The PDK used here is IHP SG13G2 with a modified .lib file: the timing, capacitance and power values were changed, while the .lef, .gds and wire RC files are unchanged. All results below are for the modified .lib, and differ from what the original PDK gives.

==> config.mk <==
export PLATFORM = ihp-sg13g2
export DESIGN_NAME = code_lock
export DESIGN_NICKNAME = d
export VERILOG_FILES = /design/src/rtl/code_lock_pkg.sv /design/src/rtl/code_lock_hold_timer.sv /design/src/rtl/code_lock.sv
export SDC_FILE = /design/constraint.sdc
export NUM_CORES = 1
export LEC_CHECK = 0
export BUFFER_PORTS_ARGS = -buffer_cell sg13g2_buf_1
export CAP_MARGIN = 30
export CORE_ASPECT_RATIO = 0.6
export CORE_MARGIN = 20
export CORE_UTILIZATION = 40
export CTS_CLUSTER_SIZE = 7
export DETAILED_ROUTE_END_ITERATION = 12
export LIB_FILES = /design/modified/sg13g2_stdcell_typ_1p20V_25C.lib
export PLACE_DENSITY = 0.6
export SETUP_SLACK_MARGIN = 0.3
export SLEW_MARGIN = 15
export SYNTH_ARGS = -nofsm -noshare
export SYNTH_HDL_FRONTEND = slang
export SYNTH_SLANG_ARGS = --single-unit
==> constraint.sdc <==
create_clock -name sysclk -period 6.5 [get_ports sysclk]
set_input_delay 1.3 -clock sysclk [delete_from_list [all_inputs] [get_ports sysclk]]
set_output_delay 1.3 -clock sysclk [all_outputs]
set_load 0.005 [all_outputs]
==> src/rtl/code_lock_pkg.sv <==
// code_lock_pkg: shared definitions for the three-button combination lock.
//   state_t        : FSM state encodings (3-bit, IDLE=0 .. LOCKOUT=4)
//   SYM0..SYM2     : symbols produced by the X0/X1/X2 press pulses
//   SYM_INVALID    : simultaneous presses; never matches any code symbol
//   decode_symbol  : maps the {X2,X1,X0} press vector to a symbol
package code_lock_pkg;

    typedef enum logic [2:0] {
        ST_IDLE    = 3'd0,
        ST_ENTRY   = 3'd1,
        ST_CHECK   = 3'd2,
        ST_OPEN    = 3'd3,
        ST_LOCKOUT = 3'd4
    } state_t;

    localparam logic [1:0] SYM0        = 2'd0;
    localparam logic [1:0] SYM1        = 2'd1;
    localparam logic [1:0] SYM2        = 2'd2;
    localparam logic [1:0] SYM_INVALID = 2'd3;

    // Exactly one press line gives its symbol; anything else is invalid.
    function automatic logic [1:0] decode_symbol(input logic [2:0] presses);
        case (presses)
            3'b001:  return SYM0;
            3'b010:  return SYM1;
            3'b100:  return SYM2;
            default: return SYM_INVALID;
        endcase
    endfunction

endpackage

==> src/rtl/code_lock_hold_timer.sv <==
// hold_timer: loadable down-counter shared by the OPEN and LOCKOUT dwell times.
//   clk, rst_n  : clock, asynchronous active-low reset
//   load        : load load_value this cycle (overrides counting)
//   load_value  : value loaded on load
//   done        : registered, high while the count equals 1 (last dwell cycle)
module hold_timer #(
    parameter int unsigned W = 8
) (
    input  logic         clk,
    input  logic         rst_n,
    input  logic         load,
    input  logic [W-1:0] load_value,
    output logic         done
);

    logic [W-1:0] count;
    logic [W-1:0] count_next;

    // Count down to zero and rest there until reloaded.
    always_comb begin
        count_next = count;
        if (load) begin
            count_next = load_value;
        end else if (count != '0) begin
            count_next = count - W'(1);
        end
    end

    always_ff @(posedge clk or negedge rst_n) begin
        if (!rst_n) begin
            count <= '0;
            done  <= 1'b0;
        end else begin
            count <= count_next;
            done  <= (count_next == W'(1));
        end
    end

endmodule

==> src/rtl/code_lock.sv <==
// code_lock: three-button combination lock fed by debounced press pulses.
//   sysclk          : clock
//   reset           : asynchronous active-low reset
//   X0/X1/X2_deb    : single-cycle press pulses for symbols 0/1/2
//   code            : expected sequence, symbol i at code[2i+1:2i], i=0 first
//   unlocked        : high while the lock is open
//   error           : one-cycle pulse on a failed entry
//   locked_out      : high during lockout (tied 0 unless CODE_LOCK_LOCKOUT_EN)
//   digit_count     : presses taken in the current entry
// Optional feature: define CODE_LOCK_LOCKOUT_EN for the fail counter and lockout.
module code_lock
    import code_lock_pkg::*;
#(
    parameter int unsigned CODE_LEN       = 4,
    parameter int unsigned UNLOCK_CYCLES  = 50_000_000,
    parameter int unsigned LOCKOUT_CYCLES = 250_000_000,
    parameter int unsigned MAX_FAILS      = 3
) (
    input  logic                          sysclk,
    input  logic                          reset,
    input  logic                          X0_deb,
    input  logic                          X1_deb,
    input  logic                          X2_deb,
    input  logic [2*CODE_LEN-1:0]         code,
    output logic                          unlocked,
    output logic                          error,
    output logic                          locked_out,
    output logic [$clog2(CODE_LEN+1)-1:0] digit_count
);

    localparam int unsigned DC_W      = $clog2(CODE_LEN + 1);
    localparam int unsigned TIMER_MAX = (UNLOCK_CYCLES > LOCKOUT_CYCLES) ? UNLOCK_CYCLES
                                                                         : LOCKOUT_CYCLES;
    localparam int unsigned TIMER_W   = $clog2(TIMER_MAX + 1);

    // Reject nonsensical parameter sets at elaboration.
    if (CODE_LEN < 1 || CODE_LEN > 8 || UNLOCK_CYCLES < 1 ||
        LOCKOUT_CYCLES < 1 || MAX_FAILS < 1) begin : g_bad_params
        $error("code_lock: parameter out of range");
    end

    state_t             state, state_next;
    logic [DC_W-1:0]    digit_count_next;
    logic               match, match_next;
    logic               error_next;
    logic [2:0]         presses;
    logic               press;
    logic [1:0]         sym, code_sym;
    logic               sym_ok;
    logic               timer_load;
    logic [TIMER_W-1:0] timer_value;
    logic               timer_done;

`ifdef CODE_LOCK_LOCKOUT_EN
    localparam int unsigned FAIL_W = $clog2(MAX_FAILS + 1);
    logic [FAIL_W-1:0] fail_cnt, fail_next;
`endif

    assign presses = {X2_deb, X1_deb, X0_deb};
    assign press   = |presses;
    assign sym     = decode_symbol(presses);
    assign sym_ok  = (sym != SYM_INVALID) && (sym == code_sym);

    // Code symbol expected at the current position.
    always_comb begin
        code_sym = SYM_INVALID;
        for (int unsigned i = 0; i < CODE_LEN; i++) begin
            if (digit_count == DC_W'(i)) begin
                code_sym = code[2*i +: 2];
            end
        end
    end

    hold_timer #(.W(TIMER_W)) u_hold_timer (
        .clk        (sysclk),
        .rst_n      (reset),
        .load       (timer_load),
        .load_value (timer_value),
        .done       (timer_done)
    );

    // Next-state and datapath control.
    always_comb begin
        state_next       = state;
        digit_count_next = digit_count;
        match_next       = match;
        error_next       = 1'b0;
        timer_load       = 1'b0;
        timer_value      = '0;
`ifdef CODE_LOCK_LOCKOUT_EN
        fail_next        = fail_cnt;
`endif
        case (state)
            ST_IDLE, ST_ENTRY: begin
                if (press) begin
                    match_next       = match & sym_ok;
                    digit_count_next = digit_count + DC_W'(1);
                    state_next       = (digit_count == DC_W'(CODE_LEN - 1)) ? ST_CHECK : ST_ENTRY;
                end
            end
            ST_CHECK: begin
                digit_count_next = '0;
                match_next       = 1'b1;
                if (match) begin
                    state_next  = ST_OPEN;
                    timer_load  = 1'b1;
                    timer_value = TIMER_W'(UNLOCK_CYCLES);
`ifdef CODE_LOCK_LOCKOUT_EN
                    fail_next   = '0;
`endif
                end else begin
                    error_next = 1'b1;
                    state_next = ST_IDLE;
`ifdef CODE_LOCK_LOCKOUT_EN
                    fail_next  = fail_cnt + FAIL_W'(1);
                    if (fail_cnt == FAIL_W'(MAX_FAILS - 1)) begin
                        state_next  = ST_LOCKOUT;
                        timer_load  = 1'b1;
                        timer_value = TIMER_W'(LOCKOUT_CYCLES);
                    end
`endif
                end
            end
            ST_OPEN: begin
                if (timer_done) begin
                    state_next = ST_IDLE;
                end
            end
`ifdef CODE_LOCK_LOCKOUT_EN
            ST_LOCKOUT: begin
                if (timer_done) begin
                    state_next = ST_IDLE;
                    fail_next  = '0;
                end
            end
`endif
            default: begin
                state_next = ST_IDLE;
            end
        endcase
    end

    always_ff @(posedge sysclk or negedge reset) begin
        if (!reset) begin
            state       <= ST_IDLE;
            digit_count <= '0;
            match       <= 1'b1;
            unlocked    <= 1'b0;
            error       <= 1'b0;
        end else begin
            state       <= state_next;
            digit_count <= digit_count_next;
            match       <= match_next;
            unlocked    <= (state_next == ST_OPEN);
            error       <= error_next;
        end
    end

`ifdef CODE_LOCK_LOCKOUT_EN
    // Failure counter and lockout indicator.
    always_ff @(posedge sysclk or negedge reset) begin
        if (!reset) begin
            fail_cnt   <= '0;
            locked_out <= 1'b0;
        end else begin
            fail_cnt   <= fail_next;
            locked_out <= (state_next == ST_LOCKOUT);
        end
    end
`else
    assign locked_out = 1'b0;
`endif

endmodule

==> ihp-sg13g2_excerpts/config.mk <==
# Some lines of ihp-sg13g2/config.mk
# A value set with ?= is a default, which the design's own settings replace.
export DONT_USE_CELLS += \
sg13g2_lgcp_1 \
sg13g2_sighold \
sg13g2_slgcp_1 \
sg13g2_dfrbp_2
export MIN_ROUTING_LAYER    ?= Metal2
export MAX_ROUTING_LAYER    ?= Metal5
==> ihp-sg13g2_excerpts/tech.lef <==
# Some lines of ihp-sg13g2/lef/sg13g2_tech.lef
LAYER Metal2
  TYPE ROUTING ;
  DIRECTION VERTICAL ;
  PITCH 0.48 ;
  WIDTH 0.20 ;
END Metal2
LAYER Metal3
  TYPE ROUTING ;
  DIRECTION HORIZONTAL ;
  PITCH 0.42 ;
  WIDTH 0.20 ;
END Metal3
LAYER Metal4
  TYPE ROUTING ;
  DIRECTION VERTICAL ;
  PITCH 0.48 ;
  WIDTH 0.20 ;
END Metal4
LAYER Metal5
  TYPE ROUTING ;
  DIRECTION HORIZONTAL ;
  PITCH 0.42 ;
  WIDTH 0.20 ;
END Metal5
# Some lines of ihp-sg13g2/lef/sg13g2_stdcell.lef
SITE CoreSite
  CLASS CORE ;
  SIZE 0.48 BY 3.78 ;
END CoreSite
==> ihp-sg13g2_excerpts/setRC.tcl <==
# Some lines of ihp-sg13g2/setRC.tcl
# Resistance in kohm and capacitance in pF, per um of wire. Final timing uses extracted values instead.
set_layer_rc -layer Metal2 -resistance 2.53519E-03 -capacitance 1.69121E-04
set_layer_rc -layer Metal3 -resistance 1.54329E-03 -capacitance 1.82832E-04
set_layer_rc -layer Metal4 -resistance 6.31424E-04 -capacitance 1.66454E-04
set_layer_rc -layer Metal5 -resistance 6.84051E-04 -capacitance 8.57431E-05
set_wire_rc -signal -resistance 2.07259E-03 -capacitance 1.73072E-04
set_wire_rc -clock -resistance 2.48603E-03 -capacitance 1.44812E-04
==> ihp-sg13g2_excerpts/modified/cells.lib <==
/* Modified .lib (not the original IHP SG13G2 values) */
/* Excerpt of the modified library that the flow read. It holds, for a selection of cell families,
   the type with the most total area after synthesis of run 1. It also covers part of the worst
   setup path after layout of run 1. Some of that path's arcs have their delay table, with only the
   index points near the path's slews and loads. Of an arc's conditions, only those that set its
   delay on the path are kept. Further tables are examples, with their first few index points only.
   Everything else is left out. */
/* /design/modified/sg13g2_stdcell_typ_1p20V_25C.lib (modified) */
library (sg13g2_stdcell_typ_1p20V_25C) {
  delay_model : table_lookup;
  capacitive_load_unit (1,pf);
  leakage_power_unit : "1pW";
  time_unit : "1ns";
  voltage_unit : "1V";
  input_threshold_pct_fall : 50;
  input_threshold_pct_rise : 50;
  nom_voltage : 1.2;
  output_threshold_pct_fall : 50;
  output_threshold_pct_rise : 50;
  slew_lower_threshold_pct_fall : 20;
  slew_lower_threshold_pct_rise : 20;
  slew_upper_threshold_pct_fall : 80;
  slew_upper_threshold_pct_rise : 80;
  power_lut_template (POWER_7x7ds1) {
    variable_1 : input_transition_time;
    variable_2 : total_output_net_capacitance;
  }
  lu_table_template (TIMING_DELAY_7x7ds1) {
    variable_1 : input_net_transition;
    variable_2 : total_output_net_capacitance;
  }
  power_lut_template (passive_POWER_7x1ds1) {
    variable_1 : input_transition_time;
  }
  cell (sg13g2_a21oi_1) {
    area : 9.072;
    cell_leakage_power : 80.1339;
    pin (Y) {
      direction : "output";
      function : "!((A1*A2)+B1)";
      max_capacitance : 0.3;
      timing () {
        related_pin : "B1";
        timing_sense : negative_unate;
        timing_type : combinational;
        when : "(A1 * !A2)";
        cell_fall (TIMING_DELAY_7x7ds1) {
          index_1 ("0.174, 0.3294, 0.6408");
          index_2 ("0.001, 0.0234");
          values ( \
            "0.0712223, 0.198424", \
            "0.0903214, 0.264648", \
            "0.115581, 0.36174" \
          );
        }
      }
    }
    pin (A1) {
      direction : "input";
      capacitance : 0.00265225;
      rise_capacitance : 0.00262761;
      fall_capacitance : 0.00267689;
    }
    pin (A2) {
      direction : "input";
      capacitance : 0.00268355;
      rise_capacitance : 0.00272432;
      fall_capacitance : 0.00264278;
    }
    pin (B1) {
      direction : "input";
      capacitance : 0.0025329;
      rise_capacitance : 0.00259494;
      fall_capacitance : 0.00247086;
    }
  }
  cell (sg13g2_and2_1) {
    area : 9.072;
    cell_leakage_power : 172.013;
    pin (X) {
      direction : "output";
      function : "(A*B)";
      max_capacitance : 0.3;
      timing () {
        related_pin : "A";
        timing_sense : positive_unate;
        timing_type : combinational;
        cell_rise (TIMING_DELAY_7x7ds1) {
          index_1 ("0.0186, 0.0966");
          index_2 ("0.001, 0.0234, 0.039");
          values ( \
            "0.10475, 0.21343, 0.28248", \
            "0.15561, 0.265827, 0.334758" \
          );
        }
      }
    }
    pin (A) {
      direction : "input";
      capacitance : 0.00236458;
      rise_capacitance : 0.00236626;
      fall_capacitance : 0.00236289;
    }
    pin (B) {
      direction : "input";
      capacitance : 0.00235859;
      rise_capacitance : 0.00240823;
      fall_capacitance : 0.00230895;
    }
  }
  cell (sg13g2_buf_1) {
    area : 7.2576;
    cell_leakage_power : 98.1821;
    pin (X) {
      direction : "output";
      function : "A";
      max_capacitance : 0.3;
      timing () {
        related_pin : "A";
        timing_sense : positive_unate;
        timing_type : combinational;
        cell_rise (TIMING_DELAY_7x7ds1) {
          index_1 ("0.3294, 0.6408");
          index_2 ("0.001, 0.0234, 0.039, 0.0648");
          values ( \
            "0.198033, 0.302029, 0.366817, 0.473518", \
            "0.256363, 0.371022, 0.435254, 0.541819" \
          );
        }
      }
    }
    pin (A) {
      direction : "input";
      capacitance : 0.00174281;
      rise_capacitance : 0.0017654;
      fall_capacitance : 0.00172022;
    }
  }
  cell (sg13g2_dfrbpq_1) {
    area : 48.9888;
    cell_leakage_power : 673.881;
    pin (Q) {
      direction : "output";
      function : "IQ";
      max_capacitance : 0.3;
      timing () {
        related_pin : "CLK";
        timing_sense : non_unate;
        timing_type : rising_edge;
        cell_fall (TIMING_DELAY_7x7ds1) {
          index_1 ("0.0186, 0.0966");
          index_2 ("0.001, 0.0234, 0.039");
          values ( \
            "0.177428, 0.240486, 0.280291", \
            "0.220678, 0.283881, 0.323843" \
          );
        }
      }
    }
    pin (CLK) {
      direction : "input";
      capacitance : 0.00227114;
      rise_capacitance : 0.00243487;
      fall_capacitance : 0.00208012;
      internal_power () {
        rise_power (passive_POWER_7x1ds1) {
          index_1 ("0.0186, 0.0966");
          values ( \
            "0.00740136, 0.00714254" \
          );
        }
      }
    }
    pin (D) {
      direction : "input";
      capacitance : 0.00116409;
      rise_capacitance : 0.00115581;
      fall_capacitance : 0.00117237;
    }
    pin (RESET_B) {
      direction : "input";
      capacitance : 0.00417106;
      rise_capacitance : 0.0041792;
      fall_capacitance : 0.00416427;
    }
    ff (IQ,IQN) {
      clear : "RESET_B'";
      clocked_on : "CLK";
      next_state : "D";
    }
  }
  cell (sg13g2_inv_1) {
    area : 5.4432;
    cell_leakage_power : 71.8236;
    pin (Y) {
      direction : "output";
      function : "!(A)";
      max_capacitance : 0.3;
      timing () {
        related_pin : "A";
        timing_sense : negative_unate;
        timing_type : combinational;
        cell_rise (TIMING_DELAY_7x7ds1) {
          index_1 ("0.0186, 0.0966, 0.174");
          index_2 ("0.001, 0.0234");
          values ( \
            "0.0203591, 0.0840479", \
            "0.0394351, 0.126105", \
            "0.0489647, 0.15942" \
          );
        }
      }
    }
    pin (A) {
      direction : "input";
      capacitance : 0.00312552;
      rise_capacitance : 0.00318193;
      fall_capacitance : 0.00306912;
    }
  }
  cell (sg13g2_mux4_1) {
    area : 38.1024;
    cell_leakage_power : 306.884;
    pin (X) {
      direction : "output";
      function : "(A0*(!S0*!S1))+(A1*(S0*!S1))+(A2*(!S0*S1))+(A3*(S0*S1))";
      max_capacitance : 0.3;
      timing () {
        related_pin : "A0";
        timing_sense : positive_unate;
        timing_type : combinational;
        cell_rise (TIMING_DELAY_7x7ds1) {
          index_1 ("0.0186, 0.0966, 0.174");
          index_2 ("0.001, 0.0234, 0.039");
          values ( \
            "0.19799, 0.312732, 0.377484", \
            "0.245442, 0.360379, 0.425156", \
            "0.285124, 0.401426, 0.466233" \
          );
        }
      }
    }
    pin (A0) {
      direction : "input";
      capacitance : 0.00294934;
      rise_capacitance : 0.00299543;
      fall_capacitance : 0.00290326;
    }
    pin (A1) {
      direction : "input";
      capacitance : 0.00292532;
      rise_capacitance : 0.00296858;
      fall_capacitance : 0.00288208;
    }
    pin (A2) {
      direction : "input";
      capacitance : 0.00294791;
      rise_capacitance : 0.00299217;
      fall_capacitance : 0.00290366;
    }
    pin (A3) {
      direction : "input";
      capacitance : 0.00301338;
      rise_capacitance : 0.00305639;
      fall_capacitance : 0.00297035;
    }
    pin (S0) {
      direction : "input";
      capacitance : 0.00874371;
      rise_capacitance : 0.0104205;
      fall_capacitance : 0.00706691;
    }
    pin (S1) {
      direction : "input";
      capacitance : 0.00531913;
      rise_capacitance : 0.0053777;
      fall_capacitance : 0.00526057;
    }
  }
  cell (sg13g2_nand3_1) {
    area : 9.072;
    cell_leakage_power : 81.9537;
    pin (Y) {
      direction : "output";
      function : "!(A*B*C)";
      max_capacitance : 0.3;
    }
    pin (A) {
      direction : "input";
      capacitance : 0.00282217;
      rise_capacitance : 0.00285743;
      fall_capacitance : 0.00278692;
    }
    pin (B) {
      direction : "input";
      capacitance : 0.0029493;
      rise_capacitance : 0.00305261;
      fall_capacitance : 0.00284599;
    }
    pin (C) {
      direction : "input";
      capacitance : 0.00291959;
      rise_capacitance : 0.00303825;
      fall_capacitance : 0.00280093;
    }
  }
  cell (sg13g2_nand4_1) {
    area : 10.8864;
    pin (Y) {
      direction : "output";
      function : "!(A*B*C*D)";
      max_capacitance : 0.3;
      timing () {
        related_pin : "B";
        timing_sense : negative_unate;
        timing_type : combinational;
        cell_fall (TIMING_DELAY_7x7ds1) {
          index_1 ("0.3294, 0.6408");
          index_2 ("0.0234, 0.039, 0.0648");
          values ( \
            "0.513559, 0.694169, 0.981614", \
            "0.641887, 0.84376, 1.14985" \
          );
        }
      }
    }
    pin (A) {
      direction : "input";
      capacitance : 0.00281361;
      rise_capacitance : 0.00284442;
      fall_capacitance : 0.00278279;
    }
    pin (B) {
      direction : "input";
      capacitance : 0.00295013;
      rise_capacitance : 0.00304484;
      fall_capacitance : 0.00285542;
    }
    pin (C) {
      direction : "input";
      capacitance : 0.00296849;
      rise_capacitance : 0.00307565;
      fall_capacitance : 0.00286133;
    }
    pin (D) {
      direction : "input";
      capacitance : 0.00293935;
      rise_capacitance : 0.00305884;
      fall_capacitance : 0.00281987;
    }
  }
  cell (sg13g2_nor2_1) {
    area : 7.2576;
    cell_leakage_power : 81.265;
    pin (Y) {
      direction : "output";
      function : "!(A+B)";
      max_capacitance : 0.3;
    }
    pin (A) {
      direction : "input";
      capacitance : 0.00234132;
      rise_capacitance : 0.00231938;
      fall_capacitance : 0.00236327;
    }
    pin (B) {
      direction : "input";
      capacitance : 0.00224768;
      rise_capacitance : 0.00230443;
      fall_capacitance : 0.00219091;
    }
  }
  cell (sg13g2_nor4_1) {
    area : 10.8864;
    pin (Y) {
      direction : "output";
      function : "!(A+B+C+D)";
      max_capacitance : 0.3;
      timing () {
        related_pin : "B";
        timing_sense : negative_unate;
        timing_type : combinational;
        cell_rise (TIMING_DELAY_7x7ds1) {
          index_1 ("0.0186, 0.0966");
          index_2 ("0.001, 0.0234");
          values ( \
            "0.16535, 0.562946", \
            "0.202692, 0.602119" \
          );
        }
      }
    }
    pin (A) {
      direction : "input";
      capacitance : 0.0022998;
      rise_capacitance : 0.00227335;
      fall_capacitance : 0.00232624;
    }
    pin (B) {
      direction : "input";
      capacitance : 0.00231231;
      rise_capacitance : 0.00230528;
      fall_capacitance : 0.00231933;
    }
    pin (C) {
      direction : "input";
      capacitance : 0.00228869;
      rise_capacitance : 0.00229935;
      fall_capacitance : 0.00227803;
    }
    pin (D) {
      direction : "input";
      capacitance : 0.00218109;
      rise_capacitance : 0.00225183;
      fall_capacitance : 0.00211036;
    }
  }
  cell (sg13g2_o21ai_1) {
    area : 9.072;
    cell_leakage_power : 88.648;
    pin (Y) {
      direction : "output";
      function : "!((A1+A2)*B1)";
      max_capacitance : 0.3;
      timing () {
        related_pin : "A1";
        timing_sense : negative_unate;
        timing_type : combinational;
        cell_rise (TIMING_DELAY_7x7ds1) {
          index_1 ("0.0186, 0.0966, 0.174");
          index_2 ("0.001, 0.0234");
          values ( \
            "0.0675099, 0.225863", \
            "0.0963018, 0.258592", \
            "0.115023, 0.286603" \
          );
        }
      }
      internal_power () {
        related_pin : "B1";
        rise_power (POWER_7x7ds1) {
          index_1 ("0.0186, 0.0966, 0.174");
          index_2 ("0.001, 0.0234, 0.039");
          values ( \
            "0.00132913, 0.00173218, 0.0017262", \
            "0.00120876, 0.00154695, 0.00157753", \
            "0.00132513, 0.00143342, 0.00154043" \
          );
        }
      }
    }
    pin (A1) {
      direction : "input";
      capacitance : 0.00310183;
      rise_capacitance : 0.00318705;
      fall_capacitance : 0.00301661;
    }
    pin (A2) {
      direction : "input";
      capacitance : 0.00307335;
      rise_capacitance : 0.00324534;
      fall_capacitance : 0.00290137;
    }
    pin (B1) {
      direction : "input";
      capacitance : 0.00295286;
      rise_capacitance : 0.00303565;
      fall_capacitance : 0.00287007;
    }
  }
  cell (sg13g2_or4_1) {
    area : 14.5152;
    cell_leakage_power : 130.314;
    pin (X) {
      direction : "output";
      function : "(A+B+C+D)";
      max_capacitance : 0.3;
      timing () {
        related_pin : "A";
        timing_sense : positive_unate;
        timing_type : combinational;
        cell_fall (TIMING_DELAY_7x7ds1) {
          index_1 ("0.0186, 0.0966, 0.174");
          index_2 ("0.001, 0.0234, 0.039");
          values ( \
            "0.268308, 0.39354, 0.452671", \
            "0.306014, 0.431217, 0.491383", \
            "0.333215, 0.459318, 0.518977" \
          );
        }
      }
    }
    pin (A) {
      direction : "input";
      capacitance : 0.00245846;
      rise_capacitance : 0.00247097;
      fall_capacitance : 0.00244595;
    }
    pin (B) {
      direction : "input";
      capacitance : 0.00237229;
      rise_capacitance : 0.00240564;
      fall_capacitance : 0.00233896;
    }
    pin (C) {
      direction : "input";
      capacitance : 0.00234117;
      rise_capacitance : 0.0023896;
      fall_capacitance : 0.00229275;
    }
    pin (D) {
      direction : "input";
      capacitance : 0.00226318;
      rise_capacitance : 0.00236224;
      fall_capacitance : 0.00216411;
    }
  }
  cell (sg13g2_tielo) {
    area : 7.2576;
    cell_leakage_power : 37.0227;
    pin (L_LO) {
      direction : "output";
      function : "0";
    }
  }
  cell (sg13g2_xnor2_1) {
    area : 14.5152;
    cell_leakage_power : 245.406;
    pin (Y) {
      direction : "output";
      function : "!(A^B)";
      max_capacitance : 0.3;
      timing () {
        related_pin : "A";
        timing_sense : non_unate;
        timing_type : combinational;
        cell_rise (TIMING_DELAY_7x7ds1) {
          index_1 ("0.0186, 0.0966, 0.174");
          index_2 ("0.001, 0.0234");
          values ( \
            "0.056028, 0.192007", \
            "0.0843959, 0.22514", \
            "0.102019, 0.253758" \
          );
        }
      }
      internal_power () {
        related_pin : "B";
        rise_power (POWER_7x7ds1) {
          index_1 ("0.0186, 0.0966, 0.174");
          index_2 ("0.001, 0.0234, 0.039");
          values ( \
            "0.0047728, 0.00475296, 0.00464468", \
            "0.00457048, 0.00466507, 0.00464209", \
            "0.00457383, 0.00467344, 0.00464044" \
          );
        }
      }
    }
    pin (A) {
      direction : "input";
      capacitance : 0.00449743;
      rise_capacitance : 0.00452398;
      fall_capacitance : 0.00447088;
    }
    pin (B) {
      direction : "input";
      capacitance : 0.00407065;
      rise_capacitance : 0.00408769;
      fall_capacitance : 0.00405361;
    }
  }
}
The following results are with the modified .lib, not the original.
# After elaboration in Yosys (flattened, before gate mapping)

Index checks and enable logic that the tools add are counted.

Add/subtract/negate cells: 2
$mul: 0
Div/mod/pow operators: 0
Order comparisons: 0
Equality and inequality tests: 14
Shift operators: 0
Muxes and demuxes: 22
Bitwise logic cells: 1
Reductions and logical operators: 8

Operators with widths:

| kind                                                                    | count |
|---|---|
| 28-bit 2-to-1 mux                                                       | 2 |
| 26-bit 2-to-1 mux                                                       | 2 |
| 28-bit by 1-bit equality test with 1-bit output (second input constant) | 1 |
| 28-bit nonzero test                                                     | 1 |
| 28-bit by 1-bit subtractor with 28-bit output (second input constant)   | 1 |
| 3-bit by 2-bit equality test with 1-bit output (second input constant)  | 6 |
| 2-bit 2-to-1 mux                                                        | 6 |
| 3-bit by 1-bit equality test with 1-bit output (second input constant)  | 3 |
| 3-bit 2-to-1 mux                                                        | 3 |
| 3-bit one-hot mux with 3 select lines                                   | 1 |
| 3-bit logical NOT                                                       | 2 |
| 2-bit one-hot mux with 3 select lines                                   | 1 |
| 3-bit one-hot mux with 2 select lines                                   | 1 |
| 1-bit 2-to-1 mux                                                        | 5 |
| 2-bit != test (second input constant)                                   | 2 |
| 3-bit by 1-bit adder with 3-bit output (second input constant)          | 1 |
| 3-bit equality test (second input constant)                             | 1 |
| 3-bit OR reduction                                                      | 1 |
| 2-bit equality test                                                     | 1 |
| 1-bit one-hot mux with 2 select lines                                   | 1 |
| 2-bit AND reduction                                                     | 1 |
| 2-bit nonzero test                                                      | 1 |
| 2-bit OR reduction                                                      | 1 |
| 1-bit AND                                                               | 1 |
| 1-bit logical AND                                                       | 1 |

Bits in registers: 38
Latch bits: 0
Bits in writable memories: 0
Memory bits (read-only): 0
Input port bits: 13
Logic and storage cells: 54
Memories: 0

# Logic depth before layout (Yosys ltp)

Gate-level depths: netlist of run 1.

Word-level depth: 10
Depth in mapped cells: 9
Gate-level depth less buffers: 6

# Cells and area by module

Synthesis of run 1 repeated with hierarchy kept, for this count alone.

Cells, all modules: 254
Area total of the unflattened synthesis: 4104.1 um^2

By module, submodules not included:

| module     | instances | cells each | area each (um^2) | seq. area each (um^2) |
|---|---|---|---|---|
| hold_timer | 1         | 197        | 3173.3           | 1420.7 |
| code_lock  | 1         | 57         | 930.7            | 391.9 |

# Worst setup path after synthesis of run 1

Ideal clock, no wire load.

Kind: input -> register
From: input port code[6]
To: register match
Library setup time: 159 ps
Arrival time: 2388 ps
Required time: 6341 ps
Setup slack: 3952 ps
Stages: 6
Cells stage by stage: mux4_1 -> nor2_1 -> mux2_1 -> nor4_1 -> or4_1 -> a21oi_1

Cells in the longest elaborated chain, start to end: 6

RTL lines:

| what                                  | line             | RTL |
|---|---|---|
| from (decl)                           | code_lock.sv:24  | `input logic [2*CODE_LEN-1:0] code,` |
| 2-bit 2-to-1 mux                      | code_lock.sv:68  | `if (digit_count == DC_W'(i)) begin` |
| 2-bit equality test                   | code_lock.sv:62  | `assign sym_ok = (sym != SYM_INVALID) && (sym == code_sym);` |
| 1-bit logical AND                     | code_lock.sv:62  |  |
| 1-bit AND                             | code_lock.sv:96  | `match_next = match & sym_ok;` |
| 1-bit 2-to-1 mux                      | code_lock.sv:95  | `if (press) begin` |
| 1-bit one-hot mux with 2 select lines | code_lock.sv:93  | `case (state)` |
| to (signal assigned)                  | code_lock.sv:153 | `match <= match_next;` |
| to (decl)                             | code_lock.sv:44  | `logic match, match_next;` |

No other way between the ends. The select of a mux whose other input is x is not followed.
A chain may end at the register's enable or synchronous reset.

# Final worst setup path of run 1

From: register u_hold_timer.count[7]
To: register u_hold_timer.done

Cells in the longest elaborated chain, start to end: 4
Elaborated cells on any way between the ends: 5

RTL lines:

| what                                                                                        | line                                                   | RTL |
|---|---|---|
| from (decl)                                                                                 | code_lock_hold_timer.sv:16                             | `logic [W-1:0] count;` |
| from (signal assigned)                                                                      | code_lock_hold_timer.sv:34                             | `count <= count_next;` |
| 28-bit by 1-bit subtractor with 28-bit output / 28-bit nonzero test (equally long branches) | code_lock_hold_timer.sv:25, code_lock_hold_timer.sv:24 |  |
| 28-bit 2-to-1 mux (*)                                                                       | code_lock_hold_timer.sv:24                             | `end else if (count != '0) begin` |
| 28-bit 2-to-1 mux (*)                                                                       | code_lock_hold_timer.sv:22                             | `if (load) begin` |
| 28-bit by 1-bit equality test with 1-bit output (*)                                         | code_lock_hold_timer.sv:35                             | `done <= (count_next == W'(1));` |
| to (signal assigned)                                                                        | code_lock_hold_timer.sv:35                             |  |
| to (decl)                                                                                   | code_lock_hold_timer.sv:13                             | `output logic done` |

Every way passes the cells marked *; elsewhere a longest branch is shown, timed or not.

# The excerpt's cells in the synthesized netlist of run 1

Cells by type:

| cell type                     | count | area of all instances (um^2) |
|---|---|---|
| dfrbpq_1                      | 37    | 1812.6 |
| o21ai_1                       | 23    | 208.7 |
| xnor2_1                       | 11    | 159.7 |
| nor2_1                        | 17    | 123.4 |
| or4_1                         | 7     | 101.6 |
| nand3_1                       | 11    | 99.8 |
| nor4_1                        | 9     | 98.0 |
| mux4_1                        | 2     | 76.2 |
| a21oi_1                       | 7     | 63.5 |
| buf_1                         | 6     | 43.5 |
| inv_1                         | 8     | 43.5 |
| nand4_1                       | 3     | 32.7 |
| and2_1                        | 2     | 18.1 |
| tielo                         | 1     | 7.3 |
| types not in the excerpt (18) | 49    | 549.7 |
| total                         | 193   | 3438.3 |

# Slew, load and delay along the final worst setup path of run 1

Extracted parasitics: loads include the wires, and delays are computed at the effective capacitance, not at the whole load.

Kind: register -> register
Launch clock arrival: 0.3378 ns

Arcs:

| cell type | timing arc | transitions  | input wire delay (ns) | input slew (ns) | fanout | load (pF) | cell delay (ns) | output arrival (ns) |
|---|---|---|---|---|---|---|---|---|
| dfrbpq_1  | CLK -> Q   | rise -> fall | 0.0000                | 0.0579          | 4      | 0.0196    | 0.2516          | 0.5894 |
| or4_1     | A -> X     | fall -> fall | 0.0002                | 0.0782          | 2      | 0.0095    | 0.3446          | 0.9342 |
| nor2_1    | B -> Y     | fall -> rise | 0.0001                | 0.0880          | 6      | 0.0272    | 0.3292          | 1.2635 |
| nand4_1   | B -> Y     | rise -> fall | 0.0004                | 0.3510          | 8      | 0.0323    | 0.6260          | 1.8900 |
| nor4_2    | C -> Y     | fall -> rise | 0.0004                | 0.5542          | 8      | 0.0350    | 0.6543          | 2.5446 |
| buf_1     | A -> X     | rise -> rise | 0.0001                | 0.5888          | 7      | 0.0316    | 0.3929          | 2.9377 |
| a21oi_1   | B1 -> Y    | rise -> fall | 0.0005                | 0.2051          | 1      | 0.0052    | 0.1008          | 3.0389 |
| nor4_1    | B -> Y     | fall -> rise | 0.0001                | 0.0859          | 1      | 0.0014    | 0.2057          | 3.2447 |

Arrival time: 3.2447 ns
Required time: 6.6631 ns
Setup slack: 3.4184 ns

The following results are with the modified .lib, not the original.
==> impl_results.md, run 1 <==
* Syn Std Cell Area at around 3400 sq um
* Worst vdd ir at approximately 0.84 mV
* DIE WIDTH at roughly 160 microns
* H-tree levels at 3
* Status: completed
* Post-CTS Setup Bufs at 0
* Final hold viol count at 0
* PnR Total Power at 298 uW
* CTS Root Cell: buf_4
* Die height at 112 microns
* Drt wl/cell at roughly 26 microns
* PwrDens at between 80 and 90 nW/um^2
* Compound-Gate Fraction of Synth Area at 0.0944
* Cells after synthesis at approximately 190
* Crit start category: flop
* Dpl cell area at approximately 3500 sq um
* Tot GR Track Use at 0.0476
* Vias in the first global route at roughly 1600
* Initial core utilization at 0.423
* Fin crit share at 0.474
* Antenna Cells at 0
* Worst-skew pair later-pin latency at around 0.34 ns
* Sequential fraction of design power at 0.672
* Mapped Avg Cell Area at between 15 and 20 sq um
* TNS Setup at 0 ns
* Switching Share at 0.170
* DR vias/cell at about 6.7
* Final #Nets at 236
* Max Fclk at approximately 320 MHz
* Post-CTS Hold Fix Bufs at 0
* Leakage at 210 nW
* Yosys top cell by area: dfrbpq_1
* Number of antenna violations at the first check in global routing at 0
* Yosys warning count at 1
* Tap Cells at 0
* Critical Path Fanout Max at 8
* Max Cap Viol at 0
* Total grt overflow at 0
* Iter 0 DRT Violations at 43
* CORE AREA at around 8000 sq um
* Row count at 18
* CTS tree: done
* Final Skew at about 0.011 ns
* Vias post-DR at ~1500
* Unrepaired setup endpoints after global routing: no
* Synth top area cells: dfrbpq_1 53%, o21ai_1 6.1%, xnor2_1 4.6%, nor2_1 3.6%, xor2_1 3.4%
* Storage cell area at between 1500 and 2000 sq um
* FF+latch count, synth at 37
* Area of the multi-input gates at 1480 sq um
* Main combinational cell family by area after synthesis: simple AND/OR/NAND/NOR gates
* Combinational group share of total power at 0.022
* Pins over their fanout limit at 0
* Top cell type's share of synthesized area at 0.527
* Share of cells above drive strength 1 at 0.0670
* Syn_nets at just over 200
* GPL Wtd Cong at between 0.4 and 0.5
* Detailed placement HPWL at 4490 microns
* Minimum clock period after layout at approximately 3 ns
* Worst setup EP type: flop
* Most frequent cells in the layout: 37 x dfrbpq_1, 29 x buf_1, 23 x o21ai_1
* Worst-Margin Slew at between 0.5 and 0.6 ns
* CTS buffer count at 9
* Slew headroom at 0.765
* Worst Hold Class: flop to flop
* PortBufs at 17
* Internal Dissipation at 247 uW
* Worst Path Required at 6.66 ns
* First-pass GRT wire length at 9500 microns
* Register area share after synthesis at 0.527
* Total Wirelength at a little under 6000 microns
* FILL cells at just under 500
* DRC at 0
* Post-route ant nets at 0
* Initial DRT Pass Iterations at 4
* Synthesis-to-finish area growth at 7.81%
* Worst-path clk slew at approximately 0.06 ns
* Commonest non-fill, non-tap cell in the layout: dfrbpq_1
* Clock power frac at 0.306
* Top Ports at 19
* Setup violators final at 0
* Max-slew violations at 0
* NetSw at roughly 51 uW
* Clock Sinks at 37
* XOR/XNOR share of the synthesized area at 0.0802
* Synth unique cells at 32
* Worst EP arrival at about 3.2 ns
* Worst setup path class: flop to flop
* Multiplexer share of the synthesized area at 0.0274
* Simple-gate share of the synthesized area at 0.227
* Post-cts sizing count at 0
* Deepest clock path buffer count at 2
* Largest net degree at the start of global routing at 9
* Full die area at approximately 18000 sq um
* Final non-filler cell area at 3710 sq um
worst paths after layout:
check,from,to,slack (ns),depth (start not counted)
max,u_hold_timer.count[7],u_hold_timer.done,3.42,7
min,state[1],state[1],0.36,1
max reg2reg,u_hold_timer.count[7],u_hold_timer.done,3.42,7
min reg2reg,state[1],state[1],0.36,1
max in group asynchronous,reset,u_hold_timer.count[20],4.17,4
min in group asynchronous,reset,u_hold_timer.count[24],1.33,1
through the flow:
| stage | hold slack [ns] | setup slack [ns] | utilization | instances |
|---|---|---|---|---|
| floorplan | 0.321 | 3.95 | - | 193 |
| global placement | 0.326 | 3.65 | 0.436 | 212 |
| detailed placement | 0.330 | 3.50 | 0.436 | 212 |
| CTS | 0.359 | 3.47 | 0.456 | 224 |
| global route | 0.398 | 3.25 | 0.456 | 224 |
| finish | 0.355 | 3.42 | 0.456 | 224 |
power by group through the flow:
stage / clock [mW] / sequential (mW) / combinational [mW]
6_report: 0.0913 / 0.200 / 0.00644
5_1_grt: 0.102 / 0.200 / 0.00718
4_1_cts: 0.0943 / 0.200 / 0.00649
3_5_place_dp: 0 / 0.204 / 0.00639
3_3_place_gp: 0 / 0.204 / 0.00620
2_1_floorplan: 0 / 0.204 / 0.00141
synthesized netlist by cell type:
master / number
and4_1: 1
o21ai_1: 23
nand2b_1: 5
buf_1: 6
buf_8: 1
nor3_2: 1
dfrbpq_1: 37
inv_1: 8
nand4_1: 3
or4_1: 7
nor3_1: 7
or2_1: 1
nor4_2: 1
nand3_1: 11
a22oi_1: 1
nor4_1: 9
mux2_1: 1
mux4_1: 2
or3_1: 1
buf_2: 2
a21o_2: 1
xnor2_1: 11
xor2_1: 8
buf_4: 1
tielo: 1
a21oi_1: 7
nand2_1: 7
a21o_1: 1
nor2_1: 17
a221oi_1: 1
and2_1: 2
nor2b_1: 8
flip-flops by register name, indices dropped and copies added, names as in the netlist:
register	cells
state	2
unlocked	1
u_hold_timer.count	28
error	1
u_hold_timer.done	1
digit_count	3
match	1
layout make-up:
class | instances | share of cell area
tie | 1 | 0.00196
clock buffer | 12 | 0.0426
multi-input combinational | 137 | 0.398
sequential | 37 | 0.489
timing repair buffer | 29 | 0.0568
inverter | 8 | 0.0117
kinds of logic (layout without fill, tap and decap cells):
logic type | after synthesis | count (layout)
xor gates and xnor gates | 19 | 19
DFF | 37 | 37
other | 1 | 1
buffers and inverters | 18 | 49
muxes | 3 | 3
AOI/OAI and AO/OA | 34 | 34
and+or+nand+nor | 81 | 81
routing by layer:
layer   vias to the layer above  wire (microns)  track usage
Metal3                       28            3140       0.0903
Metal2                      696            2570        0.101
Metal1                      770               -            -
Metal5                        -              14            0
Metal4                        2             158            0
worst max-delay path, stage by stage (launching register included):
cell and delay, ns:
dfrbpq_1 0.25, or4_1 0.34, nor2_1 0.33, nand4_1 0.63
nor4_2 0.65, buf_1 0.39, a21oi_1 0.10, nor4_1 0.21
Power figures use the tool's default switching activity.
==> inputs of run 2 (changes only) <==
==> constraint.sdc (replaced) <==
create_clock -name sysclk -period 2.93 [get_ports sysclk]
set_input_delay 0.586 -clock sysclk [delete_from_list [all_inputs] [get_ports sysclk]]
set_output_delay 0.586 -clock sysclk [all_outputs]
set_load 0.005 [all_outputs]
The following results are with the modified .lib, not the original.
==> impl_results.md, run 2 (synthesized netlist as in run 1, its figures left out) <==
* Status: completed (unchanged)
* First-pass GRT wire length at 8910 microns (was 9500 microns)
* WL Metal3 at 2860 microns (was 3140 microns)
* Total Wirelength at 5450 microns (was 5880 microns)
* Iter 0 DRT Violations at 54 (was 43)
* Slowest stage delay, CP at 0.33 ns (was 0.65 ns)
* Deepest clock path buffer count at 2 (unchanged)
* Total grt overflow at 0 (unchanged)
* Internal Dissipation at 549 uW (was 247 uW)
* Worst EP arrival at 2.45 ns (was 3.24 ns)
* Final #Nets at 241 (was 236)
* Share of cells above drive strength 1 at 0.0655 (was 0.0670)
* TNS Setup at 0 ns (unchanged)
* FILL cells at 485 (unchanged)
* Slew headroom at 0.826 (was 0.765)
* CORE AREA at 8130 sq um (unchanged)
* Sequential fraction of design power at 0.674 (was 0.672)
* Drt wl/cell at 23.8 microns (was 26.2 microns)
* Worst setup EP type: flop (unchanged)
* Worst-Margin Slew at 0.437 ns (was 0.589 ns)
* Die height at 112 microns (unchanged)
* CP Cell Sequence: or4_1 -> nor2_1 -> nand4_1 -> nor4_2 -> buf_1 -> a21oi_1 -> nor4_1 (unchanged)
* Post-route ant nets at 0 (unchanged)
* Final Skew at 0.0116 ns (was 0.0106 ns)
* Crit start category: flop (unchanged)
* Max Fclk at 434 MHz (was 325 MHz)
* Pins over their fanout limit at 0 (unchanged)
* GPL Wtd Cong at 0.469 (unchanged)
* Switching Share at 0.168 (was 0.170)
* Top Ports at 19 (unchanged)
* Regs by FF count: u_hold_timer.count x28, digit_count x3, state x2 (unchanged)
* Post-cts sizing count at 0 (unchanged)
* Final hold slack at 0.354 ns (was 0.355 ns)
* Vias post-DR at 1409 (was 1496)
* H-tree levels at 3 (unchanged)
* Worst Hold Class: flop to flop (unchanged)
* Number of antenna violations at the first check in global routing at 0 (unchanged)
* Worst setup margin at 0.628 ns (was 3.42 ns)
* DIE WIDTH at 160 microns (unchanged)
* Biggest register: u_hold_timer.count (unchanged)
* DRC at 0 (unchanged)
* Post-CTS Hold Fix Bufs at 0 (unchanged)
* Leakage at 208 nW (was 210 nW)
* Worst-skew pair later-pin latency at 0.34 ns (about the same)
* Worst vdd ir at 1.45 mV (was 0.843 mV)
* Setup WS pre-CTS at 0.442 ns (was 3.50 ns)
* Antenna Cells at 0 (unchanged)
* Minimum clock period after layout at 2.30 ns (was 3.08 ns)
* Worst setup path class: flop to flop (unchanged)
* Tot GR Track Use at 0.0451 (was 0.0476)
* Area of the multi-input gates at 1480 sq um (unchanged)
* Critical Path Fanout Max at 7 (was 8)
* Largest net degree at the start of global routing at 9 (unchanged)
* Detailed placement HPWL at 4270 microns (was 4490 microns)
* Post-CTS Setup Bufs at 0 (unchanged)
* Final core utilization at 0.460 (was 0.456)
* Storage cell area at 1810 sq um (unchanged)
* Most frequent cells in the layout: 37 x dfrbpq_1, 34 x buf_1, 23 x o21ai_1 (was 37 x dfrbpq_1, 29 x buf_1, 23 x o21ai_1)
* Max Cap Viol at 0 (unchanged)
* Vias in the first global route at 1564 (was 1569)
* Setup violators final at 0 (unchanged)
* CP delay by family, top: simple AND/OR/NAND/NOR gates (unchanged)
* CTS Root Cell: buf_4 (unchanged)
* PortBufs at 17 (unchanged)
* Max-slew violations at 0 (unchanged)
* Row count at 18 (unchanged)
* CP max stage cell: or4_1 (was nor4_2)
* Critical path buffers and inverters at 1 (unchanged)
* Combinational group share of total power at 0.021 (was 0.022)
* Initial DRT Pass Iterations at 4 (unchanged)
* Clock power frac at 0.305 (was 0.306)
* Commonest non-fill, non-tap cell in the layout: dfrbpq_1 (unchanged)
* Metal4 WL at 56 microns (was 158 microns)
* DR vias/cell at 6.15 (was 6.68)
* DRT Metal2 WL at 2530 microns (was 2570 microns)
* Largest register FFs at 28 (unchanged)
* Final hold viol count at 0 (unchanged)
* Worst Path Required at 3.08 ns (was 6.66 ns)
* CTS buffer count at 9 (unchanged)
* Full die area at 17900 sq um (unchanged)
* CTS tree: done (unchanged)
* PwrDens at 176 nW/um^2 (was 80.5 nW/um^2)
* NetSw at 111 uW (was 50.7 uW)
* Clock Sinks at 37 (unchanged)
* Unrepaired setup endpoints after global routing: no (unchanged)
* Worst-path clk slew at 0.06 ns (about the same)
* Tap Cells at 0 (unchanged)
* Initial core utilization at 0.423 (unchanged)
* Fin crit share at 0.786 (was 0.474)
* Synthesis-to-finish area growth at 8.87% (was 7.81%)
-- run 2: cell types whose count changed in the layout (fill, tap and decap cells not counted), sizes merged --
| cell | previous run | this run |
|---|---|---|
| buf | 41 | 46 |
-- run 2: power by group through the flow --
stage | registers, mW | logic [mW] | clock network (mW)
2_1_floorplan | 0.453 | 0.00310 | 0
3_3_place_gp | 0.452 | 0.0138 | 0
3_5_place_dp | 0.452 | 0.0139 | 0
4_1_cts | 0.445 | 0.0141 | 0.207
5_1_grt | 0.444 | 0.0159 | 0.226
6_report | 0.445 | 0.0139 | 0.201
-- run 2: stage by stage --
step	power [mW]	cell area (sq um)	instances
after floorplan	0.456	3440	193
after global placement	0.466	3560	214
after detailed placement	0.466	3560	214
after CTS	0.666	3720	226
after global routing	0.686	3740	229
final	0.660	3740	229
-- run 2: final timing paths --
path                                        from                      to  slack [ns]  cells past startpoint
setup / recovery           u_hold_timer.count[7]       u_hold_timer.done        0.63                      7
hold / removal                             match                   error        0.35                      1
setup reg to reg           u_hold_timer.count[7]       u_hold_timer.done        0.63                      7
hold reg to reg                            match                   error        0.35                      1
max in group asynchronous                  reset  u_hold_timer.count[27]        1.61                      3
min in group asynchronous                  reset  u_hold_timer.count[16]        0.64                      1
-- run 2: metal layers --
layer	global-route usage	share of wire	vias to the layer above
Metal1	-	-	776
Metal4	0	0.010	0
Metal2	0.0936	0.46	627
Metal3	0.0872	0.53	6
Metal5	0	0	-
-- run 2: layout make-up --
class | count | area share
clock buffers | 12 | 0.0422
inverters | 8 | 0.0116
multi-input cells | 137 | 0.394
flip-flops and latches | 37 | 0.484
tie cells | 1 | 0.00194
repair buffers | 34 | 0.0659
==> inputs of run 3 (changes only) <==
--- a/config.mk
+++ b/config.mk
@@ -5,6 +5,7 @@
 export SDC_FILE = /design/constraint.sdc
 export NUM_CORES = 1
 export LEC_CHECK = 0
+export ABC_AREA = 1
 export BUFFER_PORTS_ARGS = -buffer_cell sg13g2_buf_1
 export CAP_MARGIN = 30
 export CORE_ASPECT_RATIO = 0.6
==> constraint.sdc (replaced) <==
create_clock -name sysclk -period 2.25 [get_ports sysclk]
set_input_delay 0.45 -clock sysclk [delete_from_list [all_inputs] [get_ports sysclk]]
set_output_delay 0.45 -clock sysclk [all_outputs]
set_load 0.005 [all_outputs]
The following results are with the modified .lib, not the original.
==> impl_results.md, run 3 <==
* Register area share after synthesis at 0.514 (was 0.527)
* Most used cell, CP: nor2_2
* Worst setup EP type: flop (unchanged)
* Leakage at 192 nW (was 208 nW)
* Final std cells w/o fill at 308 (was 229)
* PnR Total Power at 894 uW (was 660 uW)
* Worst Hold Class: flop to flop (unchanged)
* CTS Root Cell: buf_4 (unchanged)
* Antenna Cells at 0 (unchanged)
* Share of cells above drive strength 1 at 0.172 (was 0.0655)
* Biggest register: u_hold_timer.count (unchanged)
* Setup violators final at 0 (unchanged)
* Synthesis-to-finish area growth at 26.1% (was 8.87%)
* Synth top area cells: dfrbpq_1 51%, o21ai_1 8.2%, nand2_1 6.0%, nor2_1 5.8%, inv_1 4.2% (was dfrbpq_1 53%, o21ai_1 6.1%, xnor2_1 4.6%, nor2_1 3.6%, xor2_1 3.4%)
* PortBufs at 17 (unchanged)
* PwrDens at 201 nW/um^2 (was 176 nW/um^2)
* Initial DRT Pass Iterations at 4 (unchanged)
* Synth Flop Type: dfrbpq_1 (unchanged)
* Worst vdd ir at 1.38 mV (was 1.45 mV)
* Critical Path Fanout Max at 6 (was 7)
* Status: completed (unchanged)
* Vias post-DR at 1711 (was 1409)
* CP Depth at 12 (was 7)
* Largest register FFs at 28 (unchanged)
* FF+latch count, synth at 37 (unchanged)
* Final #Nets at 316 (was 241)
* Dpl cell area at 3820 sq um (was 3560 sq um)
* Reg2reg setup slack at 0.12 ns (was 0.63 ns)
* First-pass GRT wire length at 10900 microns (was 8910 microns)
* Placed Cells at 272 (was 214)
* CTS tree: done (unchanged)
* H-tree levels at 3 (unchanged)
* Max-slew violations at 0 (unchanged)
* GPL Wtd Cong at 0.461 (was 0.469)
* Most instantiated library cell after synthesis: dfrbpq_1 (unchanged)
* Yosys warning count at 1 (unchanged)
* Final Skew at 0.00779 ns (was 0.0116 ns)
* Max Fclk at 470 MHz (was 434 MHz)
* Final hold slack at 0.335 ns (was 0.354 ns)
* Number of antenna violations at the first check in global routing at 0 (unchanged)
* Post-CTS Hold Fix Bufs at 0 (unchanged)
* Critical path buffers and inverters at 1 (unchanged)
* R2R cell count at 12 (was 7)
* Most frequent cells in the layout: 55 x buf_1, 34 x dfrbpq_1, 32 x o21ai_1 (was 37 x dfrbpq_1, 34 x buf_1, 23 x o21ai_1)
* Regs by FF count: u_hold_timer.count x28, digit_count x3, state x2 (unchanged)
* Top Ports at 19 (unchanged)
* Tot GR Track Use at 0.0540 (was 0.0451)
* Worst setup margin at 0.122 ns (was 0.628 ns)
* Unrepaired setup endpoints after global routing: yes (was no)
* Vias in the first global route at 1861 (was 1564)
* Slew headroom at 0.891 (was 0.826)
* Die height at 113 microns (was 112 microns)
* Top cell type's share of synthesized area at 0.514 (was 0.527)
* DRC at 0 (unchanged)
* CTS buffer count at 9 (unchanged)
* Setup WS pre-CTS at -0.105 ns (was 0.442 ns)
* Yosys top cell by area: dfrbpq_1 (unchanged)
* Synth unique cells at 23 (was 32)
* Final hold viol count at 0 (unchanged)
* Cells after synthesis at 233 (was 193)
* CORE AREA at 8230 sq um (was 8130 sq um)
* Final non-filler cell area at 4450 sq um (was 3740 sq um)
* Commonest non-fill, non-tap cell in the layout: buf_1 (was dfrbpq_1)
* Slowest stage delay, CP at 0.26 ns (was 0.33 ns)
* Worst setup path class: flop to flop (unchanged)
* Pins over their fanout limit at 0 (unchanged)
* Hold path endpoint: unlocked (was error)
* Initial core utilization at 0.428 (was 0.423)
* Most frequent cells after synthesis: 37 x dfrbpq_1, 32 x o21ai_1, 29 x nand2_1, 28 x nor2_1, 27 x inv_1 (was 37 x dfrbpq_1, 23 x o21ai_1, 17 x nor2_1, 11 x nand3_1, 11 x xnor2_1)
* CP max stage cell: nand3_1 (was or4_1)
* CP Cell Sequence: nor2_2 -> nand4_1 -> nor3_2 -> nand3_1 -> nor2_2 -> buf_8 -> o21ai_1 -> nor2_2 -> nand2_2 -> nor2_2 -> nand2_2 -> nor2b_2 (was or4_1 -> nor2_1 -> nand4_1 -> nor4_2 -> buf_1 -> a21oi_1 -> nor4_1)
* Syn_nets at 246 (was 206)
* Total Wirelength at 7050 microns (was 5450 microns)
* R2r startpoint: u_hold_timer.count[0] (was u_hold_timer.count[7])
* Hold path start: u_hold_timer.done (was match)
* Worst Hold Depth at 1 (unchanged)
* Minimum clock period after layout at 2.13 ns (was 2.30 ns)
* Worst-Margin Slew at 0.273 ns (was 0.437 ns)
* Tap Cells at 0 (unchanged)
* Post-route ant nets at 0 (unchanged)
* Max Cap Viol at 0 (unchanged)
* Drt wl/cell at 22.9 microns (was 23.8 microns)
* Total grt overflow at 0 (unchanged)
* DR vias/cell at 5.56 (was 6.15)
* Largest net degree at the start of global routing at 9 (unchanged)
* CP delay by family, top: simple AND/OR/NAND/NOR gates (unchanged)
* Reg-to-Reg End: u_hold_timer.done (unchanged)
* Syn Std Cell Area at 3530 sq um (was 3440 sq um)
* Full die area at 18200 sq um (was 17900 sq um)
* Iter 0 DRT Violations at 96 (was 54)
* Crit start category: flop (unchanged)
* Worst-path clk slew at 0.06 ns (about the same)
* DIE WIDTH at 161 microns (was 160 microns)
* Detailed placement HPWL at 5120 microns (was 4270 microns)
* Worst Path Required at 2.47 ns (was 3.08 ns)
* Worst EP arrival at 2.35 ns (was 2.45 ns)
* Mapped Avg Cell Area at 15.1 sq um (was 17.8 sq um)
* Fin crit share at 0.946 (was 0.786)
* Row count at 18 (unchanged)
* TNS Setup at 0 ns (unchanged)
* Deepest clock path buffer count at 2 (unchanged)
* Worst-skew pair later-pin latency at 0.36 ns (was 0.34 ns)
* Clock Sinks at 37 (unchanged)
* Final core utilization at 0.540 (was 0.460)
==> run 3: changes by cell type after synthesis, moves of 3 or more <==
cell / previous run / this run
xor2_1: 8 / 5
or4_1: 7 / 0
nor2_2: 0 / 4
buf_1: 6 / 3
o21ai_1: 23 / 32
nor2_1: 17 / 28
a21o_1: 1 / 6
nor4_1: 9 / 5
nand2_1: 7 / 29
inv_1: 8 / 27
==> run 3: cells by family after synthesis <==
kind of cell	synth area share
flops	0.514
simple gates	0.244
compound gates	0.127
xor+xnor	0.0618
other cells	0.00206
buf+inv	0.0510
==> run 3: power by group <==
part           switching [mW]  total (mW)  internal, mW
clock network           0.143       0.288         0.145
registers            0.000451       0.584         0.583
logic                  0.0152      0.0224       0.00718
total                   0.159       0.894         0.735
==> run 3: how the worst max path moves through the flow <==
stage	slack, ns	end	from
2_1_floorplan	0.009	u_hold_timer.done	u_hold_timer.count[1]
3_3_place_gp	0.05	u_hold_timer.done	u_hold_timer.count[12]
3_5_place_dp	-0.11	u_hold_timer.done	u_hold_timer.count[0]
4_1_cts	0.21	u_hold_timer.done	u_hold_timer.count[0]
5_1_grt	-0.09	u_hold_timer.done	u_hold_timer.count[0]
6_report	0.12	u_hold_timer.done	u_hold_timer.count[0]
==> run 3: layout make-up <==
cell class	count	area (sq um)
repair buffers	62	659
inverters	28	165
fillers	479	3780
clock buffers	16	187
tie cells	1	7.26
multi-input cells	164	1610
flip-flops and latches	37	1820
==> run 3: repair_timing <==
action,in CTS,in global routing
endpoints found under the setup margin,15,26
pin swaps,11,3
setup buffers,16,4
hold endpoints to repair,0,0
gates resized for setup,22,20
==> run 3: per-layer routing <==
| layer | share of wire | vias up | global-route usage | wire length (microns) |
|---|---|---|---|---|
| Metal5 | 0.0020 | - | 0 | 14 |
| Metal4 | 0.0040 | 2 | 0 | 28 |
| Metal3 | 0.50 | 13 | 0.0992 | 3520 |
| Metal2 | 0.49 | 764 | 0.119 | 3490 |
| Metal1 | - | 932 | - | - |
